--- src/rtl/ccc_bus_arbiter_pkg.sv ---
// Shared types and helpers for the CCC bus arbiter: FSM state and the muxed requester bundle.
package ccc_bus_arbiter_pkg;

   typedef enum logic [0:0] {
      Idle    = 1'b0,
      Granted = 1'b1
   } arb_state_e;

   typedef struct packed {
      logic       rx_bit;
      logic       rx_byte;
      logic       tx_bit;
      logic       tx_byte;
      logic       tx_sel_od_pp;
      logic [7:0] tx_value;
   } bus_req_t;

   function automatic logic bus_req_any(bus_req_t r);
      return r.rx_bit | r.rx_byte | r.tx_bit | r.tx_byte;
   endfunction

   function automatic logic bus_req_illegal(bus_req_t r);
      return ((r.rx_bit | r.rx_byte) & (r.tx_bit | r.tx_byte)) |
             (r.rx_bit & r.rx_byte) | (r.tx_bit & r.tx_byte);
   endfunction

   // Keep only the winning request: TX byte > TX bit > RX byte > RX bit.
   function automatic bus_req_t bus_req_prio(bus_req_t r);
      bus_req_t o;
      o         = r;
      o.tx_bit  = r.tx_bit & ~r.tx_byte;
      o.rx_byte = r.rx_byte & ~r.tx_byte & ~r.tx_bit;
      o.rx_bit  = r.rx_bit & ~r.tx_byte & ~r.tx_bit & ~r.rx_byte;
      return o;
   endfunction

endpackage

--- src/rtl/ccc_bus_arbiter_rr_pick.sv ---
// Combinational round-robin finder: first set bit of i_active scanning upward from i_ptr+1,
// wrapping modulo N.
module ccc_bus_arbiter_rr_pick #(
   parameter int unsigned N    = 3,
   parameter int unsigned IdxW = (N > 1) ? $clog2(N) : 1
) (
   input  logic [N-1:0]    i_active,
   input  logic [IdxW-1:0] i_ptr,
   output logic [IdxW-1:0] o_idx,
   output logic            o_valid
);

   logic [IdxW-1:0] w_cand;

   always_comb begin
      o_idx   = '0;
      o_valid = 1'b0;
      w_cand  = '0;
      for (int unsigned i = 1; i <= N; i++) begin
         w_cand = IdxW'((32'(i_ptr) + i) % N);
         if (!o_valid && i_active[w_cand]) begin
            o_valid = 1'b1;
            o_idx   = w_cand;
         end
      end
   end

endmodule

--- src/rtl/ccc_bus_arbiter.sv ---
// Round-robin owner of the shared bus RX/TX primitive; grants are held while the owner is
// active and forcibly released on STOP or an idle-within-grant watchdog expiry.
module ccc_bus_arbiter
   import ccc_bus_arbiter_pkg::*;
#(
   parameter int unsigned NumReq        = 3,
   parameter int unsigned TimeoutCycles = 1024
) (
   input  logic                clk_i,
   input  logic                rst_ni,
   input  logic [NumReq-1:0]   req_lock_i,
   input  logic [NumReq-1:0]   req_rx_bit_i,
   input  logic [NumReq-1:0]   req_rx_byte_i,
   input  logic [NumReq-1:0]   req_tx_bit_i,
   input  logic [NumReq-1:0]   req_tx_byte_i,
   input  logic [NumReq*8-1:0] req_tx_value_i,
   input  logic [NumReq-1:0]   req_tx_sel_od_pp_i,
   output logic [NumReq-1:0]   gnt_o,
   output logic [NumReq-1:0]   rx_done_o,
   output logic [NumReq-1:0]   tx_done_o,
   output logic [7:0]          rx_data_o,
   output logic                bus_rx_req_bit_o,
   output logic                bus_rx_req_byte_o,
   input  logic                bus_rx_done_i,
   input  logic [7:0]          bus_rx_data_i,
   output logic                bus_tx_req_bit_o,
   output logic                bus_tx_req_byte_o,
   output logic [7:0]          bus_tx_req_value_o,
   output logic                bus_tx_sel_od_pp_o,
   input  logic                bus_tx_done_i,
   input  logic                bus_stop_det_i,
   output logic                timeout_o,
   output logic                proto_err_o
);

   localparam int unsigned CntW = (TimeoutCycles > 0) ? $clog2(TimeoutCycles + 1) : 1;
   localparam int unsigned PtrW = $clog2(NumReq);
   localparam logic [CntW-1:0] WdogLast = CntW'(TimeoutCycles - 1);

   arb_state_e      r_state;
   logic [PtrW-1:0] r_ptr;
   logic [PtrW-1:0] r_owner;
   logic [CntW-1:0] r_wdog;
   logic            r_timeout;

   bus_req_t          w_req [NumReq];
   logic [NumReq-1:0] w_active;
   bus_req_t          w_own;
   bus_req_t          w_fwd;
   logic              w_own_active;
   logic              w_granted;
   logic              w_done;
   logic              w_count;
   logic              w_expire;
   logic              w_release;
   logic [PtrW-1:0]   w_pick_idx;
   logic              w_pick_valid;

   always_comb begin
      for (int k = 0; k < NumReq; k++) begin
         w_req[k] = '{rx_bit:       req_rx_bit_i[k],
                      rx_byte:      req_rx_byte_i[k],
                      tx_bit:       req_tx_bit_i[k],
                      tx_byte:      req_tx_byte_i[k],
                      tx_sel_od_pp: req_tx_sel_od_pp_i[k],
                      tx_value:     req_tx_value_i[8*k +: 8]};
         w_active[k] = req_lock_i[k] | bus_req_any(w_req[k]);
      end
   end

   ccc_bus_arbiter_rr_pick #(
      .N    (NumReq),
      .IdxW (PtrW)
   ) u_rr_pick (
      .i_active (w_active),
      .i_ptr    (r_ptr),
      .o_idx    (w_pick_idx),
      .o_valid  (w_pick_valid)
   );

   assign w_own        = w_req[r_owner];
   assign w_fwd        = bus_req_prio(w_own);
   assign w_own_active = w_active[r_owner];
   assign w_granted    = (r_state == Granted);
   assign w_done       = bus_rx_done_i | bus_tx_done_i;
   // Watchdog counts quiet cycles only: no owner request and no done in flight.
   assign w_count      = w_granted & ~bus_req_any(w_own) & ~w_done;
   assign w_expire     = (TimeoutCycles != 0) && w_count && (r_wdog == WdogLast);
   assign w_release    = w_granted & (~w_own_active | bus_stop_det_i | w_expire);

   always_ff @(posedge clk_i or negedge rst_ni) begin
      if (!rst_ni) begin
         r_state   <= Idle;
         r_ptr     <= PtrW'(NumReq - 1);
         r_owner   <= '0;
         r_wdog    <= '0;
         r_timeout <= 1'b0;
      end else begin
         r_timeout <= w_expire & ~bus_stop_det_i & w_own_active;
         case (r_state)
            Idle: begin
               r_wdog <= '0;
               if (w_pick_valid) begin
                  r_owner <= w_pick_idx;
                  r_state <= Granted;
               end
            end
            Granted: begin
               if (w_release) begin
                  r_state <= Idle;
                  r_ptr   <= r_owner;
                  r_wdog  <= '0;
               end else if (w_count && (TimeoutCycles != 0)) begin
                  r_wdog <= r_wdog + CntW'(1);
               end else begin
                  r_wdog <= '0;
               end
            end
            default: r_state <= Idle;
         endcase
      end
   end

   always_comb begin
      gnt_o              = '0;
      rx_done_o          = '0;
      tx_done_o          = '0;
      bus_rx_req_bit_o   = 1'b0;
      bus_rx_req_byte_o  = 1'b0;
      bus_tx_req_bit_o   = 1'b0;
      bus_tx_req_byte_o  = 1'b0;
      bus_tx_req_value_o = '0;
      bus_tx_sel_od_pp_o = 1'b0;
      proto_err_o        = 1'b0;
      if (w_granted) begin
         gnt_o[r_owner]     = 1'b1;
         rx_done_o[r_owner] = bus_rx_done_i;
         tx_done_o[r_owner] = bus_tx_done_i;
         bus_rx_req_bit_o   = w_fwd.rx_bit;
         bus_rx_req_byte_o  = w_fwd.rx_byte;
         bus_tx_req_bit_o   = w_fwd.tx_bit;
         bus_tx_req_byte_o  = w_fwd.tx_byte;
         bus_tx_req_value_o = w_fwd.tx_value;
         bus_tx_sel_od_pp_o = w_fwd.tx_sel_od_pp;
         proto_err_o        = bus_req_illegal(w_own);
      end else begin
         // Nobody owns the bus, so any done is spurious.
         proto_err_o = w_done;
      end
   end

   assign rx_data_o = bus_rx_data_i;
   assign timeout_o = r_timeout;

endmodule

--- config.mk ---
export PLATFORM = ihp-sg13g2
export DESIGN_NAME = ccc_bus_arbiter
export DESIGN_NICKNAME = d
export VERILOG_FILES = /design/src/rtl/ccc_bus_arbiter_pkg.sv /design/src/rtl/ccc_bus_arbiter_rr_pick.sv /design/src/rtl/ccc_bus_arbiter.sv
export SDC_FILE = /design/constraint.sdc
export NUM_CORES = 1
export LEC_CHECK = 0
export ABC_AREA = 0
export BUFFER_PORTS_ARGS = -buffer_cell sg13g2_buf_2
export CAP_MARGIN = 30
export CORE_MARGIN = 20
export CORE_UTILIZATION = 45
export DETAILED_ROUTE_END_ITERATION = 6
export PLACE_DENSITY = 0.85
export SETUP_SLACK_MARGIN = 0.02
export SLEW_MARGIN = 20
export SYNTH_ARGS = -nofsm -noshare
export SYNTH_HDL_FRONTEND = slang
export SYNTH_HIERARCHICAL = 1
export SYNTH_SLANG_ARGS = --single-unit
--- constraint.sdc ---
create_clock -name clk_i -period 2.52 [get_ports clk_i]
set_input_delay 0.378 -clock clk_i [delete_from_list [all_inputs] [get_ports clk_i]]
set_output_delay 0.378 -clock clk_i [all_outputs]
set_load 0.005 [all_outputs]
==> results of run 1 <==
how the worst max path moves through the flow:
stage	cells past startpoint	start	to
6_report	8	r_owner[0]$_DFFE_PN0P_	proto_err_o
5_1_grt	8	r_owner[0]$_DFFE_PN0P_	proto_err_o
4_1_cts	8	r_owner[0]$_DFFE_PN0P_	proto_err_o
3_5_place_dp	7	req_tx_bit_i[1]	r_wdog[6]$_DFF_PN0_
3_3_place_gp	8	req_tx_byte_i[0]	proto_err_o
2_1_floorplan	6	req_tx_byte_i[0]	proto_err_o
synth_stat cells (all sizes together):
| cell | number | area, µm² |
|---|---|---|
| a21oi | 2 | 18.14 |
| or3 | 2 | 25.40 |
| xnor2 | 5 | 72.58 |
| and2 | 7 | 63.50 |
| mux2 | 15 | 272.2 |
| a221oi | 3 | 43.55 |
| nor4 | 3 | 32.66 |
| inv | 11 | 59.88 |
| o21ai | 5 | 45.36 |
| nand2 | 10 | 72.58 |
| nand4 | 2 | 21.77 |
| nor2b | 6 | 58.06 |
| buf | 13 | 134.3 |
| dfrbpq | 17 | 832.8 |
| nor3 | 8 | 72.58 |
| and3 | 1 | 12.70 |
| and4 | 2 | 29.03 |
| nand3 | 3 | 27.22 |
| xor2 | 4 | 58.06 |
| or2 | 2 | 18.14 |
| a21o | 2 | 25.40 |
| nand2b | 4 | 41.73 |
| a22oi | 13 | 141.0 |
| nor2 | 24 | 174.2 |
placed cells by master (no fill, tap or decap):
cell type,Yosys,layout
nor4_1,3,3
dfrbpq_1,17,17
and2_1,7,7
a21o_1,2,2
xor2_1,4,4
a221oi_1,3,3
a22oi_1,13,13
nor3_1,8,8
or3_1,2,2
nand2b_2,1,1
buf_4,0,5
nand4_1,2,2
nor2b_2,1,1
mux2_1,15,15
and3_1,1,1
nand2b_1,3,3
o21ai_1,5,5
nor2_1,24,24
nor2b_1,5,5
inv_1,11,14
buf_2,1,70
and4_1,2,2
xnor2_1,5,5
nand3_1,3,3
nand2_1,10,10
a21oi_1,2,2
buf_1,11,8
or2_1,2,2
flip-flops by register name, summed over array words and instances, names as in the netlist:
register	cells
r_wdog	11
r_ptr	2
r_owner	2
timeout_o	1
r_state	1
metrics by stage:
step                      power [µW]  worst slack, ns  utilization
after CTS                       1138           0.7747       0.6126
after detailed placement       992.5           0.9490       0.5944
final                           1133           0.7818       0.6126
after global placement         983.9           0.9647       0.5944
after floorplan                813.9            1.194            -
after global routing            1205           0.6466       0.6126
critical path: stages, from the launching register on:
cell	delay, ns
dfrbpq_1	0.24
buf_1	0.16
nor2b_2	0.13
a22oi_1	0.17
o21ai_1	0.13
a21o_1	0.12
nand3_1	0.08
o21ai_1	0.05
buf_2	0.09
power by group through the flow:
| stage | clock [µW] | combinational (µW) | sequential, µW |
|---|---|---|---|
| after floorplan | 0 | 373 | 441 |
| after CTS | 145 | 545 | 448 |
| after global routing | 153 | 600 | 452 |
| after global placement | 0 | 532 | 452 |
| after detailed placement | 0 | 540 | 453 |
| final | 140 | 545 | 448 |
kinds of logic (layout without fill, tap and decap cells):
family                 Yosys count  after routing
buffers and inverters           24             97
multiplexers                    15             15
AND/OR/NAND/NOR                 74             74
AO/OA/AOI/OAI                   25             25
XOR/XNOR                         9              9
flip-flops                      17             17
per-layer routing:
| metal | vias to the layer above | track usage |
|---|---|---|
| Metal5 | - | 0 |
| Metal4 | 0 | 0.0007779 |
| Metal3 | 41 | 0.08771 |
| Metal2 | 608 | 0.1953 |
| Metal1 | 720 | - |
layout make-up:
type | instances | area, µm²
Fill cell | 272 | 1898
Inverter | 11 | 59.88
Clock buffer | 5 | 72.58
Clock inverter | 3 | 16.33
Timing Repair Buffer | 78 | 693.1
Multi-Input combinational cell | 123 | 1326
Sequential cell | 17 | 832.8
==> metrics.csv, run 1 <==
stage;metric;value;unit
layout;drive_above_1_share;0.3249;
critical_path;worstPathArrival;1.36;ns
min_path;whs_endpoint;r_wdog[0]$_DFF_PN0_;
power_and_ir_drop;ir_worst_vdd;0.002124;V
grt;grt_max_degree;9;
synthesis;synth_area_per_cell;14.35;µm²
synthesis;ys_seq_elements;17;
critical_path;r2r_cells;7;
min_path;holdCritStartpoint;r_wdog[0]$_DFF_PN0_;
grt;grt_pass1_wl;8.892;mm
power_and_ir_drop;pwr-share-seq;0.395;
placed_design;dp_hpwl;5.056;mm
routing;dr.pass1.iters;4;
cts;ctsResizeCount;0;
die;die_w;112.3;µm
die;die_h;112.3;µm
die;die_area;12610;µm²
die;start_util;0.4804;
die;rows;18;
cts;cts_inserted_buffers;5;
grt;grt_pass1_vias;1288;
routing;wirelength;5.897;mm
critical_path;worst-setup-path-type;flop to primary output;
grt;grt_overflow;0;
power_and_ir_drop;internal_power;764.3;µW
power_and_ir_drop;p_leak;0.1327;µW
routing;wire_per_inst;24.88;µm
critical_path;r2r_end;r_ptr[0]$_DFFE_PN0P_;
synthesis;synthCells;164;
cts;cts_tree;built;
cts;post-cts-setup-buffers;0;
synthesis;synth.distinct_cells;28;
synthesis;yosysSeqAreaShare;0.3540;
routing;drt_iter0_drc;61;
critical_path;r2r-start;r_owner[0]$_DFFE_PN0P_;
die;io_pins;87;
critical_path;startpoint_type;flop;
power_and_ir_drop;clkPwrFrac;0.123;
run;maxCapViolations;0;
placed_design;place_congestion;0.5695;
cts;hold_buffers;0;
placed_design;io_buffer_count;70;
critical_path;required;2.14;ns
routing;vias;1369;
sta;fmax;0.5753;GHz
power_and_ir_drop;swShare;0.3253;
routing;topRoutingLayerUsed;Metal4;
synthesis;synth_xor_xnor_area_share;0.05552;
sta;rsz0062_at_grt;no;
sta;drv_fanout;0;
synthesis;synth-simple-area-share;0.2761;
die;tapCellCount;0;
synthesis;netlist_area;2353;µm²
grt;antenna_found_initial;0;
run_status;status;finished clean;
routing;wl_metal4;220;µm
routing;avgViaCountPerCell;5.776;
cts;path_clk_slew;0.04;ns
power_and_ir_drop;comb_power_share;0.481;
min_path;hold_class;flop to flop;
synthesis;synth-compound-area-share;0.1162;
sta;worst_hold_slack;0.3167;ns
grt;track_usage;0.06720;
sta;finalSetupTns;0;ns
sta;setup_viol;0;
layout;final_nets;291;
layout;area_growth;27.53;%
routing;postRouteAntennaNets;0;
cts;clock_sinks;17;
critical_path;critPathCaptureType;primary output;
routing;drc;0;
cts;cts_buffer_depth;2;
cts;clk_latency;0.18;ns
layout;num_antenna_cells;0;
power_and_ir_drop;p_sw;368.6;µW
routing;wl_metal2;3.552;mm
placed_design;placed_cell_area;2912;µm²
layout;design_area;3001;µm²
sta;fin_crit;1.738;ns
routing;metal3_length;2.123;mm
cts;htreeDepth;2;
synthesis;muxShareOfSynthArea;0.1157;
power_and_ir_drop;powerDensity;377.5;nW/µm²
sta;fin_worst_skew;0.003116;ns
critical_path;critPathMaxFanout;7;
die;core;4899;µm²
sta;min_period_over_period;0.6897;
sta;max_slew_margin;0.9036;
sta;drv_slew;0;
critical_path;worst-r2r-setup-slack;0.98;ns
synthesis;ys_warn_count;4;
synthesis;synth_comb_area_leader;simple AND/OR/NAND/NOR gates;
layout;stdcell_count;237;
sta;hold_violations;0;
min_path;min_path_cells;1;
placed_design;place_inst;229;
synthesis;synth_nets;219;
cts;ctsRootBufferMaster;buf_4;
sta;worst_pin_slew;0.2416;ns
No activity file was read; power rests on OpenSTA's default activity.
==> run 2, diff against run 1 <==
- clock period: 2.52 -> 1.7 ns (I/O delays scaled with it)
==> run 2 against run 1 <==
Count of clock-buffer cells in the layout stayed put; register-to-register slack got worse by 0.73 ns; wire length rose by 0.98%; largest power group unchanged; cell count grew 1.7%; clock power up 50%; die area stayed put; first-iteration DRC count up 21%; core utilization increased by 0.70 points; non-clock buffer count grew 4.
==> metrics.csv, run 2 (synthesized netlist as in run 1, its figures left out) <==
stage;metric;value;unit;change
sta;finalSetupTns;0;ns;unchanged
critical_path;startpoint_type;flop;;
layout;final-seq-area;834.6;µm²;+0.22%
critical_path;crit_start;r_owner[0]$_DFFE_PN0P_;;
cts;clk_latency;0.19;ns;about the same
layout;most-common-layout-cells;buf_2 (70), nor2_1 (24), dfrbpq_1 (16);;
critical_path;required;1.44;ns;-0.70 ns
sta;fin_worst_skew;0.005799;ns;+0.002683 ns
layout;drive_above_1_share;0.3278;;+0.002906
die;die_w;112.3;µm;unchanged
grt;grt_pass1_wl;9.007;mm;+1.3%
routing;drc;0;;unchanged
routing;topRoutingLayerUsed;Metal4;;
cts;cts_tree;built;;
routing;drt_iter0_drc;74;;+21%
sta;hold_violations;0;;unchanged
cts;path_clk_slew;0.04;ns;about the same
routing;wirelength;5.955;mm;+0.98%
die;rows;18;;unchanged
layout;regMostFlops;r_wdog;;
die;die_h;112.3;µm;unchanged
die;tapCellCount;0;;unchanged
cts;cts_inserted_buffers;5;;unchanged
sta;drv_fanout;0;;unchanged
critical_path;worstPathArrival;1.32;ns;-0.04 ns
layout;area_growth;28.99;%;
sta;drv_slew;0;;unchanged
run_status;status;finished clean;;
placed_design;place_inst;232;;+1.3%
layout;multi_input_area;1330;µm²;+0.27%
grt;grt_pass1_vias;1324;;+2.8%
grt;track_usage;0.06662;;-0.0005822
sta;fmax;0.6338;GHz;
placed_design;dp_hpwl;5.228;mm;+3.4%
die;core;4899;µm²;unchanged
grt;antenna_found_initial;0;;unchanged
layout;final_nets;295;;+1.4%
cts;hold_buffers;0;;unchanged
sta;max_slew_margin;0.8859;;-0.01772
cts;htreeDepth;2;;unchanged
die;die_area;12610;µm²;unchanged
layout;num_antenna_cells;0;;unchanged
routing;postRouteAntennaNets;0;;unchanged
sta;fin_crit;1.578;ns;
layout;top_regs;r_wdog (11), r_owner (2), r_ptr (2);;
routing;vias;1355;;-1.0%
critical_path;critPathCaptureType;primary output;;
cts;clock_sinks;17;;unchanged
run;maxCapViolations;0;;unchanged
placed_design;place_congestion;0.5714;;+0.33%
sta;worst_pin_slew;0.2861;ns;+0.04443 ns
power_and_ir_drop;powerDensity;557.8;nW/µm²;+48%
sta;min_period_over_period;0.9280;;
routing;wire_per_inst;24.71;µm;-0.69%
power_and_ir_drop;p_leak;0.1285;µW;-3.1%
grt;grt_max_degree;9;;unchanged
grt;grt_overflow;0;;unchanged
critical_path;worst-setup-path-type;flop to primary output;;
routing;wl_metal2;3.746;mm;+5.5%
cts;cts_buffer_depth;2;;unchanged
layout;stdcell_count;241;;+1.7%
die;start_util;0.4804;;unchanged
routing;dr.pass1.iters;4;;unchanged
layout;nFillCells;291;;+7.0%
critical_path;critPathMaxFanout;8;;+1
layout;largest_register_ffs;11;;unchanged
sta;setup_viol;0;;unchanged
routing;wl_metal4;109;µm;-50%
sta;rsz0062_at_grt;no;;
min_path;hold_class;input port to async pin;;
placed_design;io_buffer_count;70;;unchanged
critical_path;r2r-start;r_owner[0]$_DFFE_PN0P_;;
layout;final_common_cell;buf_2;;
routing;metal3_length;2.099;mm;-1.1%
die;io_pins;87;;unchanged
routing;avgViaCountPerCell;5.622;;-2.7%
cts;ctsRootBufferMaster;buf_4;;
power_and_ir_drop;ir_worst_vdd;0.003616;V;+70%
==> run 2: where the power goes <==
| part | internal (µW) | total, µW | switching [µW] |
|---|---|---|---|
| Combinational | 408 | 815 | 407 |
| Clock | 113 | 210 | 96.6 |
| Sequential | 622 | 668 | 46.3 |
| Total | 1140 | 1690 | 550 |
==> run 2: final timing paths <==
path / endpoint / slack (ns) / cells after the start
min: r_wdog[8]$_DFF_PN0_ / 0.29 / 1
max in group asynchronous: r_ptr[1]$_DFFE_PN1P_ / 1.15 / 2
max: proto_err_o / 0.12 / 8
min reg2reg: r_wdog[0]$_DFF_PN0_ / 0.30 / 1
min in group clk_i: r_wdog[0]$_DFF_PN0_ / 0.30 / 1
max reg2reg: r_ptr[1]$_DFFE_PN1P_ / 0.25 / 6
==> run 2: routing by layer <==
layer,global-route usage,up-vias
Metal5,0,-
Metal4,0.001167,0
Metal3,0.08857,30
Metal2,0.1910,598
Metal1,-,727
==> run 2: area by class of cell <==
cell class	count	area share
Clock buffer	5	0.02391
Clock inverter	3	0.005380
Inverter	11	0.01973
Multi-Input combinational cell	123	0.4381
Sequential cell	17	0.2750
Timing Repair Buffer	82	0.2379
==> run 2: stage by stage <==
step	power, µW	util	hold WS (ns)	area, µm²	setup WS (ns)
after floorplan	1206	-	0.2684	2353	0.4120
after global placement	1459	0.5989	0.2862	2934	0.2931
after detailed placement	1477	0.5989	0.2969	2934	0.2298
after CTS	1686	0.6170	0.2897	3023	0.06475
after global routing	1797	0.6196	0.2937	3035	0.02237
final	1693	0.6196	0.2873	3035	0.1223
==> run 2: worst max-delay path, cell delays in order (launching register included) <==
cell,delay [ns]
dfrbpq_2,0.24
buf_1,0.11
mux2_1,0.16
a22oi_1,0.18
o21ai_1,0.11
a21o_1,0.13
nand3_1,0.04
o21ai_1,0.06
buf_2,0.09
==> run 2: timing repair <==
item / 4_1_cts / 5_1_grt
setup buffers: 0 / 1
gates resized for setup: 0 / 2
endpoints found under the setup margin: 0 / 2
==> run 3, diff against run 2 <==
==> constraint.sdc (replaced) <==
create_clock -name clk_i -period 1.7 [get_ports clk_i]
set_input_delay 0.085 -clock clk_i [delete_from_list [all_inputs] [get_ports clk_i]]
set_output_delay 0.085 -clock clk_i [all_outputs]
set_load 0.005 [all_outputs]
==> run 3 against run 2 <==
Critical path depth shrank 1; register-to-register slack lost 0.03 ns; critical path type is now flop to flop; sequential share of layout area grew 0.056 points; die area is the same; highest routed layer unchanged; maximum frequency grew 6.7%.
==> metrics.csv, run 3 (synthesized netlist as in run 1, its figures left out) <==
stage;metric;value;unit;change
layout;most-common-layout-cells;buf_2 (70), nor2_1 (24), dfrbpq_1 (17);;
sta;setup_viol;0;;unchanged
sta;drv_slew;0;;unchanged
die;die_area;12610;µm²;unchanged
power_and_ir_drop;ir_worst_vdd;0.003745;V;+3.6%
grt;antenna_found_initial;0;;unchanged
placed_design;io_buffer_count;70;;unchanged
die;core;4899;µm²;unchanged
grt;grt_pass1_vias;1274;;-3.8%
sta;rsz0062_at_grt;no;;
critical_path;crit_path_max_incr_delay;0.28;ns;+0.04 ns
layout;largest_register_ffs;11;;unchanged
layout;num_antenna_cells;0;;unchanged
routing;avgViaCountPerCell;5.463;;-2.8%
placed_design;dp_hpwl;4.922;mm;-5.8%
routing;wl_metal2;3.584;mm;-4.3%
run_status;status;finished clean;;
routing;wirelength;5.668;mm;-4.8%
cts;ctsRootBufferMaster;buf_4;;
critical_path;startpoint_type;flop;;
power_and_ir_drop;powerDensity;549.9;nW/µm²;-1.4%
cts;cts_buffer_depth;2;;unchanged
sta;fin_crit;1.478;ns;-0.09933 ns
sta;fin_worst_skew;0.002047;ns;-0.003751 ns
cts;post-cts-setup-buffers;0;;unchanged
critical_path;critPathCaptureType;flop;;
die;die_w;112.3;µm;unchanged
cts;clk_latency;0.18;ns;about the same
grt;grt_max_degree;9;;unchanged
critical_path;worstPathArrival;1.54;ns;+0.22 ns
critical_path;worst-setup-path-type;flop to flop;;
routing;drt_iter0_drc;87;;+18%
die;start_util;0.4804;;unchanged
layout;drive_above_1_share;0.3208;;-0.006967
die;io_pins;87;;unchanged
critical_path;cp.buffers_inverters;1;;-1
sta;fmax;0.6764;GHz;+6.7%
critical_path;critPathMaxFanout;8;;unchanged
placed_design;placed_cell_area;2934;µm²;unchanged
layout;regMostFlops;r_wdog;;
layout;top_regs;r_wdog (11), r_owner (2), r_ptr (2);;
layout;final_nets;294;;-0.34%
routing;wire_per_inst;23.62;µm;-4.4%
critical_path;crit_slowest_cell;dfrbpq_1;;
cts;htreeDepth;2;;unchanged
cts;clock_sinks;17;;unchanged
die;rows;18;;unchanged
routing;metal3_length;1.965;mm;-6.4%
layout;design_area;3023;µm²;-0.42%
min_path;hold_class;input port to async pin;;
cts;cts_tree;built;;
sta;hold_violations;0;;unchanged
critical_path;cpLargestDelayFamily;simple AND/OR/NAND/NOR gates;;
die;die_h;112.3;µm;unchanged
grt;grt_pass1_wl;8.496;mm;-5.7%
placed_design;post-place-ws;0.2459;ns;+0.01618 ns
routing;postRouteAntennaNets;0;;unchanged
routing;dr.pass1.iters;4;;unchanged
grt;grt_overflow;0;;unchanged
cts;path_clk_slew;0.04;ns;about the same
critical_path;r2r_cells;7;;+1
die;tapCellCount;0;;unchanged
power_and_ir_drop;p_leak;0.1318;µW;+2.6%
sta;min_period_over_period;0.8696;;-0.05843
sta;drv_fanout;0;;unchanged
critical_path;worst-r2r-setup-slack;0.22;ns;-0.03 ns
routing;vias;1311;;-3.2%
critical_path;r2r-start;r_owner[0]$_DFFE_PN0P_;;
sta;finalSetupTns;0;ns;unchanged
sta;max_slew_margin;0.9018;;+0.01584
sta;worst_pin_slew;0.2463;ns;-0.03971 ns
grt;track_usage;0.06362;;-0.002994
critical_path;r2r_end;r_wdog[7]$_DFF_PN0_;;
routing;wl_metal4;118;µm;+8.3%
cts;ctsResizeCount;0;;unchanged
cts;hold_buffers;0;;unchanged
critical_path;required;1.76;ns;+0.32 ns
sta;worst_hold_slack;0.1458;ns;-0.1415 ns
run;maxCapViolations;0;;unchanged
cts;cts_inserted_buffers;5;;unchanged
sta;setup_ws;0.2217;ns;+0.09933 ns
placed_design;place_congestion;0.5762;;+0.84%
routing;drc;0;;unchanged
layout;final_common_cell;buf_2;;
layout;nFillCells;274;;-5.8%
layout;area_growth;28.45;%;
critical_path;crit_chain;buf_1 > nor2b_2 > a22oi_1 > nand4_1 > or3_1 > nand2b_2 > nor2_1;;
==> run 3: changes by cell type in the layout (fill, tap and decap cells not counted), sizes merged <==
| cell | previous run | this run |
|---|---|---|
| buf | 87 | 86 |
==> run 3: stage by stage <==
step,cells,total power (µW),util
floorplan,164,1206,-
global placement,232,1460,0.5989
detailed placement,232,1472,0.5989
CTS,240,1679,0.6170
global route,240,1779,0.6170
finish,240,1662,0.6170
==> run 3: power by group <==
part           total (µW)  internal, µW  switching [µW]
logic                 790           403             387
clock network         204           113            90.7
registers             669           620            48.6
total                1660          1140             527
==> run 3: layer usage <==
layer	share of wire	GRT usage	up-vias
Metal1	-	-	727
Metal2	0.63	0.1855	557
Metal3	0.35	0.08252	27
Metal4	0.021	0.0007779	0
Metal5	0	0	-
==> run 3: area by class of cell <==
cell class                      count  area [µm²]  share of cell area
Multi-Input combinational cell    123        1326              0.4388
Sequential cell                    17       832.8              0.2755
Timing Repair Buffer               81       714.9              0.2365
Clock buffer                        5       72.58             0.02401
Inverter                           11       59.88             0.01981
Clock inverter                      3       16.33            0.005402
==> run 3: how the worst max path moves through the flow <==
stage	start	end	slack (ns)	cells after the start
4_1_cts	r_owner[0]$_DFFE_PN0P_	r_wdog[7]$_DFF_PN0_	0.22	7
3_5_place_dp	r_owner[0]$_DFFE_PN0P_	r_wdog[1]$_DFF_PN0_	0.25	7
5_1_grt	r_owner[0]$_DFFE_PN0P_	r_wdog[7]$_DFF_PN0_	0.05	7
6_report	r_owner[0]$_DFFE_PN0P_	r_wdog[7]$_DFF_PN0_	0.22	7
3_3_place_gp	r_owner[0]$_DFFE_PN0P_	r_wdog[2]$_DFF_PN0_	0.33	7
2_1_floorplan	r_owner[0]$_DFFE_PN0P_	r_wdog[1]$_DFF_PN0_	0.41	7
